===== config.mk =====
export PLATFORM = ihp-sg13g2
export DESIGN_NAME = mux_nx1_scan
export DESIGN_NICKNAME = d
export VERILOG_FILES = /design/src/rtl/mux_nx1_scan.sv
export SDC_FILE = /design/constraint.sdc
export NUM_CORES = 1
export LEC_CHECK = 0
export BUFFER_PORTS_ARGS = -buffer_cell sg13g2_buf_2
export CAP_MARGIN = 15
export CORE_AREA = 35 35 98 101
export CTS_CLUSTER_SIZE = 6
export DETAILED_ROUTE_END_ITERATION = 8
export DIE_AREA = 0 0 133 136
export PLACE_DENSITY = 0.58
export SLEW_MARGIN = 25
export SYNTH_ARGS = -nofsm -noshare
export SYNTH_HDL_FRONTEND = slang
export SYNTH_SLANG_ARGS = --single-unit

===== constraint.sdc =====
create_clock -name clk -period 1.05 [get_ports clk]
set_clock_uncertainty 0.05 [all_clocks]
set_input_delay 0.105 -clock clk [delete_from_list [all_inputs] [get_ports clk]]
set_output_delay 0.105 -clock clk [all_outputs]
set_load 0.05 [all_outputs]

===== src/rtl/mux_nx1_scan.sv =====
`default_nettype none
// ---------------------------------------------------------------------------
// mux_nx1_scan : registered N:1 mux, direct select or round-robin auto-scan.
// Optional macro MUX_SCAN_MASK_EN adds skip_mask_i for scan stepping. Rev 1.0
// ---------------------------------------------------------------------------
module mux_nx1_scan #(
  parameter  int N    = 8,
  parameter  int W    = 1,
  localparam int SELW = $clog2(N)
) (
  input  logic              clk,
  input  logic              rst,
  input  logic [N*W-1:0]    i_i,
  input  logic [SELW-1:0]   s_i,
  input  logic              mode_i,
  input  logic              load_i,
  input  logic              en_i,
`ifdef MUX_SCAN_MASK_EN
  input  logic [N-1:0]      skip_mask_i,
`endif
  output logic [W-1:0]      y_o,
  output logic [SELW-1:0]   y_sel_o,
  output logic              valid_o,
  output logic              wrap_o,
  output logic              err_o
);

  localparam logic [SELW-1:0] LAST = SELW'(N - 1);

  logic [W-1:0] ch [N];

  genvar k;
  generate
    for (k = 0; k < N; k++) begin : g_ch
      assign ch[k] = i_i[k*W +: W];
    end
  endgenerate

  logic [W-1:0]    y_q, y_d;
  logic [SELW-1:0] y_sel_q, y_sel_d;
  logic [SELW-1:0] ptr_q, ptr_d;
  logic            valid_q, valid_d;
  logic            wrap_q, wrap_d;
  logic            err_q, err_d;

  logic            step;
  logic [SELW-1:0] idx;
  logic            oor;
  logic [SELW-1:0] inc;
  logic [SELW-1:0] nxt;
  logic            nxt_wrap;
  logic            none_free;
`ifdef MUX_SCAN_MASK_EN
  logic            found;
  int              cand;
`endif

  always_comb begin
    step      = mode_i & ~load_i;
    idx       = step ? ptr_q : s_i;
    oor       = int'(idx) >= N;
    inc       = (idx == LAST) ? '0 : idx + 1'b1;
    nxt       = inc;
    nxt_wrap  = (idx == LAST);
    none_free = 1'b0;
`ifdef MUX_SCAN_MASK_EN
    // First unmasked channel strictly after ptr, searching modulo N.
    nxt       = ptr_q;
    found     = 1'b0;
    cand      = 0;
    none_free = &skip_mask_i;
    for (int n = 1; n <= N; n++) begin
      cand = (int'(ptr_q) + n) % N;
      if (!found && !skip_mask_i[cand]) begin
        nxt   = SELW'(cand);
        found = 1'b1;
      end
    end
    nxt_wrap  = found && (nxt <= ptr_q);
`endif
  end

  always_comb begin
    y_d     = y_q;
    y_sel_d = y_sel_q;
    ptr_d   = ptr_q;
    valid_d = 1'b0;
    wrap_d  = 1'b0;
    err_d   = 1'b0;
    if (en_i) begin
      if (step && none_free) begin
        err_d = 1'b1;
      end else if (oor) begin
        y_d     = '0;
        y_sel_d = idx;
        valid_d = 1'b1;
        err_d   = 1'b1;
        ptr_d   = '0;
      end else begin
        y_d     = ch[idx];
        y_sel_d = idx;
        valid_d = 1'b1;
        if (!mode_i) begin
          ptr_d = idx;
        end else if (load_i) begin
          ptr_d  = inc;
          wrap_d = (idx == LAST);
        end else begin
          ptr_d  = nxt;
          wrap_d = nxt_wrap;
        end
      end
    end
  end

  always_ff @(posedge clk) begin
    if (rst) begin
      y_q     <= '0;
      y_sel_q <= '0;
      ptr_q   <= '0;
      valid_q <= 1'b0;
      wrap_q  <= 1'b0;
      err_q   <= 1'b0;
    end else begin
      y_q     <= y_d;
      y_sel_q <= y_sel_d;
      ptr_q   <= ptr_d;
      valid_q <= valid_d;
      wrap_q  <= wrap_d;
      err_q   <= err_d;
    end
  end

  assign y_o     = y_q;
  assign y_sel_o = y_sel_q;
  assign valid_o = valid_q;
  assign wrap_o  = wrap_q;
  assign err_o   = err_q;

endmodule
`default_nettype wire

-- Yosys cells after proc, flatten, opt, wreduce, memory -nomap -nowiden
Cells that the tools add are included.
- flip-flop bits (word level): 9
- bits in latches: 0
- RAM bits: 0
- bits in read-only memories: 0
- input port bits: 16
- output and inout port bits: 7
- logic and storage cells: 21
- memories: 0
- add/sub/neg operators: 1
- multipliers: 0
- div/mod/pow operators: 0
- $lt $le $gt $ge: 1
- eq/ne operators: 1
- shift-type cells: 0
- multiplexer cells: 7
- bitwise gates (word level): 5
- reductions and logical operators: 1
- operator list (cell ; count):
    3-bit two-way mux ; 3
    4-bit >= comparator, second input constant ; 1
    3-bit inverter with 4-bit output ; 1
    3-bit by 1-bit adder with 3-bit output, second input constant ; 1
    1-bit binary-select mux with 3-bit select ; 1
    3-bit equality test, second input constant ; 1
    1-bit two-way mux ; 3
    1-bit inverter ; 3
    3-bit OR reduction ; 1
    1-bit AND ; 1

-- Longest topological paths before layout
Gate-level depths: netlist (run 1).
- depth after elaboration: 7
- depth in mapped cells: 6
- depth with buffers taken out: 5

-- Least setup slack after synthesis (run 1)
OpenSTA, ideal clock, no wires.
- kind: input-to-reg
- start point: input load_i
- end point: register y_q (netlist: y_o)
- setup time: 0.122 ns
- data arrival time: 0.839 ns
- required time: 0.878 ns
- setup slack: 0.038 ns
- stages: 6
- path buffers: 1
- cells stage by stage: nand2b_2 > buf_8 > mux2_1 > mux2_1 > mux4_1 > a21oi_2
- word-level cells in the longest chain between the ends: 7
- RTL lines (item ; RTL line ; source):
    start: declaration ; 16 ; input logic load_i,
    1-bit inverter ; 59 ; step = mode_i & ~load_i;
    1-bit AND ; 59 ;
    3-bit two-way mux ; 60 ; idx = step ? ptr_q : s_i;
    3-bit inverter with 4-bit output (implied by the code) ; 100 ; y_d = ch[idx];
    1-bit binary-select mux with 3-bit select ; 100 ;
    1-bit two-way mux (implied by the code) (2 in a row) ; 100 ;
    end signal: assignment ; 125 ; y_q <= y_d;
    end: declaration ; 39 ; logic [W-1:0] y_q, y_d;
Every way passes these cells. The select of a mux whose other input is x is not followed.
A chain may end at the register's enable or synchronous reset.

-- Worst setup path after layout (run 1)
- start point: register ptr_q[0]
- end point: register y_q (netlist: y_o)
- word-level cells in the longest chain between the ends: 5
- RTL lines (item ; RTL line ; source):
    start: declaration ; 41 ; logic [SELW-1:0] ptr_q, ptr_d;
    start signal: assignment ; 127 ; ptr_q <= ptr_d;
    3-bit two-way mux ; 60 ;
    3-bit inverter with 4-bit output (implied by the code) ; 100 ;
    1-bit binary-select mux with 3-bit select ; 100 ;
    1-bit two-way mux (implied by the code) (2 in a row) ; 100 ;
Every way passes these cells. The select of a mux whose other input is x is not followed.

==> summary.md, run 1 <==
| Metric | Value |
|---|---|
| Status | `finished clean` |
| Most common cell after layout, fill and taps aside | `buf_2` |
| Critical path type | `reg2reg` |
| Synth Warn # | `1` |
| Routed wl Metal3 | `1022 µm` |
| Routed wl Metal4 | `0 µm` |
| Number of core rows | `16` |
| Crit share post-route | `93.71%` |
| P_leak | `156.1 nW` |
| Cts bufs inserted | `3` |
| Vias per inst | `between 5 and 6` |
| Slew Limit Fails | `0` |
| Pins over their fanout limit | `0` |
| Critical path's most frequent cell | `mux2_1` |
| Crit-path slowest cell | `dfrbpq_2` |
| F_max | `1016 MHz` |
| Clock sinks | `9` |
| #FFs+latches synth | `9` |
| GRT busiest layer | `Metal2` |
| Synth unique cells | `23` |
| Hold Crit Start | `rst` |
| Metal2 wire length | `1535 µm` |
| Worst skew pair latency | `0.16 ns` |
| Max_slew headroom | `94.72%` |
| CORE AREA | `3803 µm²` |
| Via count | `523` |
| Critical Path RT | `roughly 1.0 ns` |
| CP cell instances | `mux2_1 -> mux2_1 -> mux4_1 -> a21oi_2` |
| Grt Metal4 use | `0%` |
| Cts hold-fix bufs | `0` |
| Htree depth | `1` |
| Die H | `136 µm` |
| Total track usage | `2.075%` |
| Largest net degree at the start of global routing | `9` |
| Number of inserted diodes | `0` |
| CP Launch Type | `flip-flop` |
| Grt total ovfl | `0` |
| Antenna-violating nets left | `0` |
| Power per Cell Area | `between 500 and 600 nW/µm²` |
| Clock Path Buffers | `2` |
| Slowest Stage Delay on Critical Path | `0.24 ns` |
| Cell Area, Synth | `1094 µm²` |
| Average size of a mapped cell | `16.33 µm²` |
| PortBufs | `21` |
| Wire per inst | `25.07 µm` |
| Initial Util | `between 20% and 30%` |
| Routability congestion estimate | `a little under 0.5` |
| Min Clock Period, post-route | `around 1 ns` |
| # IOs | `23` |
| Antenna violations before repair | `0` |
| Final nets | `119` |
| Crit path DAT | `around 0.97 ns` |
| Max Cap Viol | `0` |
| CTS tree | `built` |
| Post-Syn Instances | `67` |
| Share of cells above drive strength 1 | `31.37%` |
| Worst-path fanout max | `7` |
| Tap Count | `0` |
| Unrepaired setup endpoints after global routing | `false` |
| FF-to-FF Start | `ptr_q[0]$_SDFFE_PP0P_` |
| DRC errors left | `0` |
| First-pass GRT wire length | `between 3000 and 4000 µm` |
| Clock Pin Slew Worst Setup and Hold Paths | `0.06 ns` |
| Root buffer cell | `buf_2` |
| CP Launch Point | `ptr_q[0]$_SDFFE_PP0P_` |
| Core Util, Final | `36.16%` |
| Routing usage on Metal3 | `between 3 and 4%` |
| 1st-iter DRT viols | `27` |
| Register area share after synthesis | `40.30%` |
| Final setup viols | `0` |
| Measured slew at the worst slew-check pin | `0.1325 ns` |
| Fin. Hold Viols | `0` |
| Metal2 Use GR | `5.375%` |
| Total Wirelength | `2557 µm` |
| CP Capture Type | `flip-flop` |
| Commonest non-fill, non-tap cells in the layout | `buf_2, tiehi, dfrbpq_1, a21oi_1` |
| Area growth, synth to finish | `25.71%` |
| HPWL after DPL | `2247 µm` |
| Tot Pwr | `0.0007905 W` |
| Die Wd | `133 µm` |
| Die footprint | `18090 µm²` |
| VDD IR max | `0.003073 V` |
| Setup total negative slack | `0 ns` |
| Min-delay worst type | `in2reg` |
| Number of global-route vias before repair | `581` |
| TritonRoute pass-1 iters | `4` |
routing by layer:
metal / part of all wire, % / vias up
Metal1: - / 295
Metal2: 60 / 228
Metal3: 40 / 0
Metal4: 0 / 0
Metal5: 0 / -
cell usage after synthesis:
library cell / instances / area share (%)
nand2b_2: 1 / 1.3
mux4_1: 1 / 3.5
buf_8: 1 / 2.2
nor2_1: 4 / 2.7
nand2_1: 4 / 2.7
buf_1: 2 / 1.3
a21oi_1: 7 / 5.8
o21ai_1: 4 / 3.3
tielo: 1 / 0.66
tiehi: 1 / 0.66
and2_1: 2 / 1.7
inv_4: 1 / 1.0
xor2_1: 1 / 1.3
nand3_1: 4 / 3.3
nor2b_1: 5 / 4.1
nand2b_1: 4 / 3.3
and4_1: 1 / 1.3
a21o_1: 1 / 1.2
inv_1: 3 / 1.5
mux2_1: 5 / 8.3
dfrbpq_1: 9 / 40
a21oi_2: 1 / 1.3
mux2_2: 4 / 7.3
metrics by stage:
stage	hold WS, ns	worst slack (ns)	std cells	area [µm²]
2_1_floorplan	0.1077	0.03821	75	1152
3_3_place_gp	0.2436	-0.002426	97	1334
3_5_place_dp	0.2396	-0.03014	97	1334
4_1_cts	0.06590	0.05075	101	1368
5_1_grt	0.06404	0.009320	102	1375
6_report	0.07003	0.06603	102	1375
flip-flops by register name, summed over array words and instances (netlist names):
| register | cells |
|---|---|
| ptr_q | 3 |
| valid_o | 1 |
| wrap_o | 1 |
| y_o | 1 |
| y_sel_o | 3 |
worst paths after layout:
path	endpoint	slack, ns	cells after the start
min reg2reg	y_sel_o[2]$_SDFFE_PP0P_	0.26	2
max	y_o$_SDFFE_PP0P_	0.07	4
max reg2reg	y_o$_SDFFE_PP0P_	0.07	4
min	y_sel_o[1]$_SDFFE_PP0P_	0.07	2
cell type report:
type	instances	area [µm²]
fill	264	2428
inverter	4	27.22
multi-input combinational	49	573.4
clock inverter	1	5.443
timing repair buffer	26	226.8
tie	10	72.58
sequential	9	442.7
clock buffer	3	27.22
critical path: cells and delay by family, from the launching register on:
| kind | cells | cell delay, ns |
|---|---|---|
| AO/OA/AOI/OAI | 1 | 0.06 |
| flip-flops | 1 | 0.24 |
| multiplexers | 3 | 0.53 |
cell families (layout without fill, tap and decap cells):
kind of cell,after synthesis,after routing,share of synthesized area [%]
mux,10,10,19.07
buf+inv,7,34,5.970
flops,9,9,40.30
compound gates,13,13,11.61
simple gates,25,25,20.40
other cells,2,10,1.327
xor+xnor,1,1,1.327
repair_timing:
action / 4_1_cts / 5_1_grt
hold endpoints to repair: 0 / 0
gates resized for setup: 1 / 0
pin swaps: 0 / 1
endpoints found under the setup margin: 1 / 1
setup buffers: 0 / 1
where the power goes:
part	internal (W)	switching, W
clock network	0.0000597	0.0000775
registers	0.000485	0.00000818
logic	0.0000770	0.0000828
Note: power is estimated with default switching activity, not from simulation.
==> run 2: changes to the inputs <==
--- a/config.mk
+++ b/config.mk
@@ -7,10 +7,11 @@
 export LEC_CHECK = 0
 export BUFFER_PORTS_ARGS = -buffer_cell sg13g2_buf_2
 export CAP_MARGIN = 15
-export CORE_AREA = 35 35 98 101
+export CORE_AREA = 20 20 83 86
 export CTS_CLUSTER_SIZE = 6
 export DETAILED_ROUTE_END_ITERATION = 8
-export DIE_AREA = 0 0 133 136
+export DIE_AREA = 0 0 103 106
+export GPL_TIMING_DRIVEN = 1
 export PLACE_DENSITY = 0.58
 export SLEW_MARGIN = 25
 export SYNTH_ARGS = -nofsm -noshare
==> run 2 against run 1 <==
Count of clock-buffer cells in the layout is the same. Design area grew 0.66%. Highest routed layer unchanged. Sequential power is essentially flat. Combinational power is essentially flat. Routed wire length shrank 16%. Final cell count grew 0.98%. Fmax grew 0.94%. Critical path type unchanged. Worst setup slack gained 0.0091 ns. Via count shrank 4.8%. Register-to-register slack is essentially flat. Core utilization grew 0.52 points. Global-route usage grew 0.84 points.
==> summary.md, run 2 (same netlist as run 1, synthesis figures left out) <==
| Metric | Value |
|---|---|
| Status | `finished clean` |
| Worst skew pair latency | `0.16 ns` |
| Clock Pin Slew Worst Setup and Hold Paths | `0.06 ns` |
| Number of core rows | `16` |
| Number of global-route vias before repair | `~550` |
| Die H | `between 100 and 150 µm` |
| Multi-input logic area | `573.4 µm²` |
| Via count | `498` |
| 1st-iter DRT viols | `27` |
| Critical path type | `reg2reg` |
| Final Cell Area | `1384 µm²` |
| Placed Area | `1334 µm²` |
| Hold depth | `2` |
| FF-to-FF path depth | `6` |
| HPWL after DPL | `around 1800 µm` |
| Cts bufs inserted | `3` |
| Antenna-violating nets left | `0` |
| Unrepaired setup endpoints after global routing | `false` |
| Critical Path RT | `1.04 ns` |
| Routed wl Metal4 | `0 µm` |
| Comb pwr share | `20.2%` |
| P_int | `0.0006231 W` |
| Commonest non-fill, non-tap cells in the layout | `buf_2, tiehi, dfrbpq_1, a21oi_1` |
| Critical Path Sink | `y_o$_SDFFE_PP0P_` |
| Power per Cell Area | `569.2 nW/µm²` |
| Share of cells above drive strength 1 | `32.04%` |
| Max_slew headroom | `approximately 94%` |
| R2r endpoint | `y_o$_SDFFE_PP0P_` |
| Worst-path fanout max | `6` |
| CP Launch Point | `ptr_q[0]$_SDFFE_PP0P_` |
| Crit path DAT | `0.97 ns` |
| Pins over their fanout limit | `0` |
| Min Clock Period, post-route | `0.9748 ns` |
| First-pass GRT wire length | `3420 µm` |
| Clock sinks | `9` |
| Root buffer cell | `buf_2` |
| Grt total ovfl | `0` |
| Sequential cell area | `~440 µm²` |
| Switching share of power | `20.91%` |
| Die Wd | `103 µm` |
| FILL cells | `between 200 and 300` |
| CP Launch Type | `flip-flop` |
| CORE AREA | `3774 µm²` |
| Routed wl Metal3 | `840 µm` |
| Vias per inst | `4.835` |
| CP Capture Type | `flip-flop` |
| F_max | `between 1000 and 1500 MHz` |
| Measured slew at the worst slew-check pin | `0.1487 ns` |
| DRC errors left | `0` |
| Hold slack | `0.07283 ns` |
| Metal2 wire length | `about 1300 µm` |
| Slew Limit Fails | `0` |
| Initial Util | `just under 30%` |
| Min-delay worst type | `in2reg` |
| Die footprint | `10920 µm²` |
| # IOs | `23` |
| P_leak | `between 150 and 200 nW` |
| Antenna violations before repair | `0` |
| Wire per inst | `20.79 µm` |
| Max Cap Viol | `0` |
| Total Wirelength | `2141 µm` |
| CTS tree | `built` |
| Area growth, synth to finish | `26.53%` |
| FF-to-FF Start | `ptr_q[0]$_SDFFE_PP0P_` |
| Number of inserted diodes | `0` |
| PortBufs | `21` |
| Fin. Hold Viols | `0` |
| Final setup viols | `0` |
| Crit share post-route | `92.84%` |
| Htree depth | `1` |
| Most common cell after layout, fill and taps aside | `buf_2` |
| VDD IR max | `around 0.0017 V` |
| TritonRoute pass-1 iters | `3` |
| Final nets | `120` |
| Sequential share of power | `a little over three fifths` |
| Tap Count | `0` |
| Clock power share | `approximately 17%` |
| Sw power | `0.0001648 W` |
| Routability congestion estimate | `0.4929` |
| Reg2reg setup slack | `about 0.075 ns` |
| Largest net degree at the start of global routing | `9` |
| Total track usage | `under 10%` |
| Clock Path Buffers | `2` |
==> run 2: per-stage QoR <==
step                util (%)  setup WS (ns)  setup TNS (ns)  total power [W]  cells
floorplan                  -        0.03821               0        0.0006095     75
global placement       35.34        0.01086               0        0.0006538     97
detailed placement     35.34       -0.01039        -0.01039        0.0006563     97
CTS                    36.25        0.06044               0        0.0007938    101
global route           36.68       0.007971               0        0.0008253    103
finish                 36.68        0.07517               0        0.0007880    103
==> run 2: how the worst min path moves through the flow <==
stage                                startpoint                     to
after floorplan                             rst  ptr_q[2]$_SDFFE_PP0P_
after global placement    ptr_q[2]$_SDFFE_PP0P_  ptr_q[2]$_SDFFE_PP0P_
after detailed placement                   en_i     valid_o$_SDFF_PP0_
after CTS                                  en_i     valid_o$_SDFF_PP0_
after global routing                       en_i     valid_o$_SDFF_PP0_
final                                      en_i     valid_o$_SDFF_PP0_
==> run 2: what timing repair did <==
| action | CTS | global route |
|---|---|---|
| resized for setup | 1 | 0 |
| hold buffers | 0 | 0 |
| setup endpoints to repair | 1 | 1 |
| setup buffers | 0 | 2 |
==> run 2: worst max-delay path, cell delays in order, from the launching register on <==
cell      delay, ns
dfrbpq_2       0.22
buf_2          0.09
nor2b_1        0.05
a21oi_1        0.04
mux2_2         0.14
mux4_1         0.20
a21oi_2        0.07
==> run 2: area by class of cell <==
class | count | share of cell area (%)
multi-input combinational | 49 | 41.42
timing repair buffer | 27 | 17.04
inverter | 4 | 1.966
clock buffer | 3 | 1.966
clock inverter | 1 | 0.3932
tie | 10 | 5.242
sequential | 9 | 31.98
==> run 2: power groups by stage <==
stage	Clock [W]	Combinational [W]	Sequential [W]
2_1_floorplan	0	0.0000917	0.000518
3_3_place_gp	0	0.000154	0.000500
3_5_place_dp	0	0.000156	0.000500
4_1_cts	0.000144	0.000156	0.000493
5_1_grt	0.000157	0.000175	0.000493
6_report	0.000136	0.000159	0.000493
==> run 2: metal layers <==
layer	track usage, %	vias up	part of all wire (%)
Metal3	4.378	0	39
Metal1	-	297	-
Metal5	0	-	0
Metal2	7.816	201	61
Metal4	0	0	0
==> run 3: changes to the inputs <==
==> constraint.sdc (replaced) <==
create_clock -name clk -period 1.05 [get_ports clk]
set_clock_uncertainty 0.05 [all_clocks]
set_input_delay 0.21 -clock clk [delete_from_list [all_inputs] [get_ports clk]]
set_output_delay 0.21 -clock clk [all_outputs]
set_load 0.05 [all_outputs]
==> run 3 against run 2 <==
Die area stayed put. Non-clock buffer count is 4 higher. Sequential power hardly changed. Combinational power hardly changed. Design area is 2.1% higher. Final cell count is 3.9% higher. Count of clock-buffer cells in the layout stayed put. Global-route usage hardly changed. Worst hold slack better by 0.12 ns. Via count stayed put. Fmax is 1.0% lower. Critical path depth stayed put. Largest power group unchanged. Highest routed layer is now Metal4.
==> summary.md, run 3 (same netlist as run 1, synthesis figures left out) <==
| Metric | Value |
|---|---|
| Status | `finished clean` |
| Worst Hold Endpoint | `y_sel_o[1]$_SDFFE_PP0P_` |
| HPWL after DPL | `between 1500 and 2000 µm` |
| Crit-path slowest cell | `mux4_1` |
| Area growth, synth to finish | `29.19%` |
| Hold Crit Start | `rst` |
| R2r endpoint | `y_o$_SDFFE_PP0P_` |
| Total Wirelength | `2089 µm` |
| Worst path bufs/invs | `1` |
| Grt total ovfl | `0` |
| Tap Count | `0` |
| Reg2reg setup slack | `between 0.06 and 0.07 ns` |
| Power per Cell Area | `558.0 nW/µm²` |
| Largest net degree at the start of global routing | `9` |
| 1st-iter DRT viols | `22` |
| TritonRoute pass-1 iters | `2` |
| FILL cells | `around 270` |
| Slowest Stage Delay on Critical Path | `0.20 ns` |
| Initial Util | `28.99%` |
| Number of global-route vias before repair | `548` |
| Critical Path RT | `~1.0 ns` |
| Total track usage | `2.880%` |
| Unrepaired setup endpoints after global routing | `false` |
| Die H | `between 100 and 150 µm` |
| Hold depth | `2` |
| Routed wl Metal4 | `10 µm` |
| Max Cap Viol | `0` |
| Antenna violations before repair | `0` |
| P_leak | `between 150 and 200 nW` |
| Min Clock Period, post-route | `slightly below 1 ns` |
| Max_slew headroom | `a little over nine tenths` |
| Crit path DAT | `slightly below 1 ns` |
| FF-to-FF path depth | `5` |
| Number of core rows | `16` |
| Post-route setup slack | `0.06527 ns` |
| CP Launch Type | `primary input` |
| Vias per inst | `~4.7` |
| Critical path type | `in2reg` |
| Slew Limit Fails | `0` |
| Htree depth | `1` |
| Cts bufs inserted | `3` |
| Min-delay worst type | `in2reg` |
| Fin. Hold Viols | `0` |
| Final setup viols | `0` |
| F_max | `1016 MHz` |
| Final nets | `124` |
| Worst skew pair latency | `about 0.16 ns` |
| Worst-path fanout max | `3` |
| CP cell instances | `buf_2 -> nand2b_2 -> mux2_1 -> mux2_1 -> mux4_1 -> a21oi_2` |
| CORE AREA | `3774 µm²` |
| VDD IR max | `0.002628 V` |
| Clock Pin Slew Worst Setup and Hold Paths | `0.06 ns` |
| Metal2 wire length | `1273 µm` |
| Wire per inst | `~20 µm` |
| Routability congestion estimate | `about 0.49` |
| Share of cells above drive strength 1 | `30.84%` |
| Measured slew at the worst slew-check pin | `0.1206 ns` |
| CTS tree | `built` |
| CP Capture Type | `flip-flop` |
| Cts hold-fix bufs | `0` |
| Setup total negative slack | `0 ns` |
| First-pass GRT wire length | `3340 µm` |
| Placement Setup Slack | `-0.09573 ns` |
| Most common cell after layout, fill and taps aside | `buf_2` |
| Via count | `498` |
| Die footprint | `10920 µm²` |
| Die Wd | `103 µm` |
| Commonest non-fill, non-tap cells in the layout | `buf_2, buf_1, tiehi, dfrbpq_1, a21oi_1` |
| Crit path max-delay family | `multiplexers` |
| # IOs | `23` |
| Pins over their fanout limit | `0` |
| Root buffer cell | `buf_2` |
| Number of inserted diodes | `0` |
| FF-to-FF Start | `ptr_q[0]$_SDFFE_PP0P_` |
| Clock sinks | `9` |
| DRC errors left | `0` |
| Critical path's most frequent cell | `mux2_1` |
| PortBufs | `21` |
| Clock Path Buffers | `2` |
| Routed wl Metal3 | `805 µm` |
| Crit share post-route | `93.78%` |
| Antenna-violating nets left | `0` |
run 3: worst max path at each step:
stage,from,endpoint,slack [ns],cells after the start
final,load_i,y_o$_SDFFE_PP0P_,0.07,6
after detailed placement,load_i,y_o$_SDFFE_PP0P_,-0.1,6
after global routing,ptr_q[0]$_SDFFE_PP0P_,y_o$_SDFFE_PP0P_,0.0004,5
after global placement,load_i,y_o$_SDFFE_PP0P_,-0.07,6
after floorplan,load_i,y_o$_SDFFE_PP0P_,-0.07,6
after CTS,ptr_q[0]$_SDFFE_PP0P_,y_o$_SDFFE_PP0P_,0.02,4
run 3: layer usage:
layer	GRT usage [%]	part of all wire (%)
Metal5	0	0
Metal4	0	0.48
Metal3	4.279	39
Metal2	7.770	61
run 3: worst reg2reg max path, stage by stage (launching register included):
cell and delay (ns):
dfrbpq_2 0.23, buf_1 0.10, mux2_1 0.16, o21ai_1 0.08, mux4_1 0.18, a21oi_2 0.05
run 3: stage by stage:
step / util [%] / instances / hold slack [ns] / power, W / area, µm²
floorplan: - / 75 / 0.2127 / 0.0006095 / 1152
global route: 37.45 / 107 / 0.1788 / 0.0008253 / 1413
detailed placement: 36.35 / 102 / 0.2443 / 0.0006601 / 1372
CTS: 37.21 / 106 / 0.1794 / 0.0007981 / 1404
finish: 37.45 / 107 / 0.1890 / 0.0007886 / 1413
global placement: 36.35 / 102 / 0.2434 / 0.0006583 / 1372
run 3: cell type report:
| class | instances | area, µm² | share of cell area (%) |
|---|---|---|---|
| inverter | 4 | 27.22 | 1.926 |
| sequential | 9 | 442.7 | 31.32 |
| timing repair buffer | 31 | 264.9 | 18.74 |
| tie | 10 | 72.58 | 5.135 |
| multi-input combinational | 49 | 573.4 | 40.56 |
| clock buffer | 3 | 27.22 | 1.926 |
| clock inverter | 1 | 5.443 | 0.3851 |
run 3: power by group:
group / internal, W / switching, W
registers: 0.000485 / 0.00000749
clock network: 0.0000596 / 0.0000740
logic: 0.0000805 / 0.0000814
run 3: timing repair:
| action | CTS | global route |
|---|---|---|
| resized for setup | 0 | 1 |
| setup endpoints to repair | 0 | 3 |
| setup buffers | 0 | 1 |
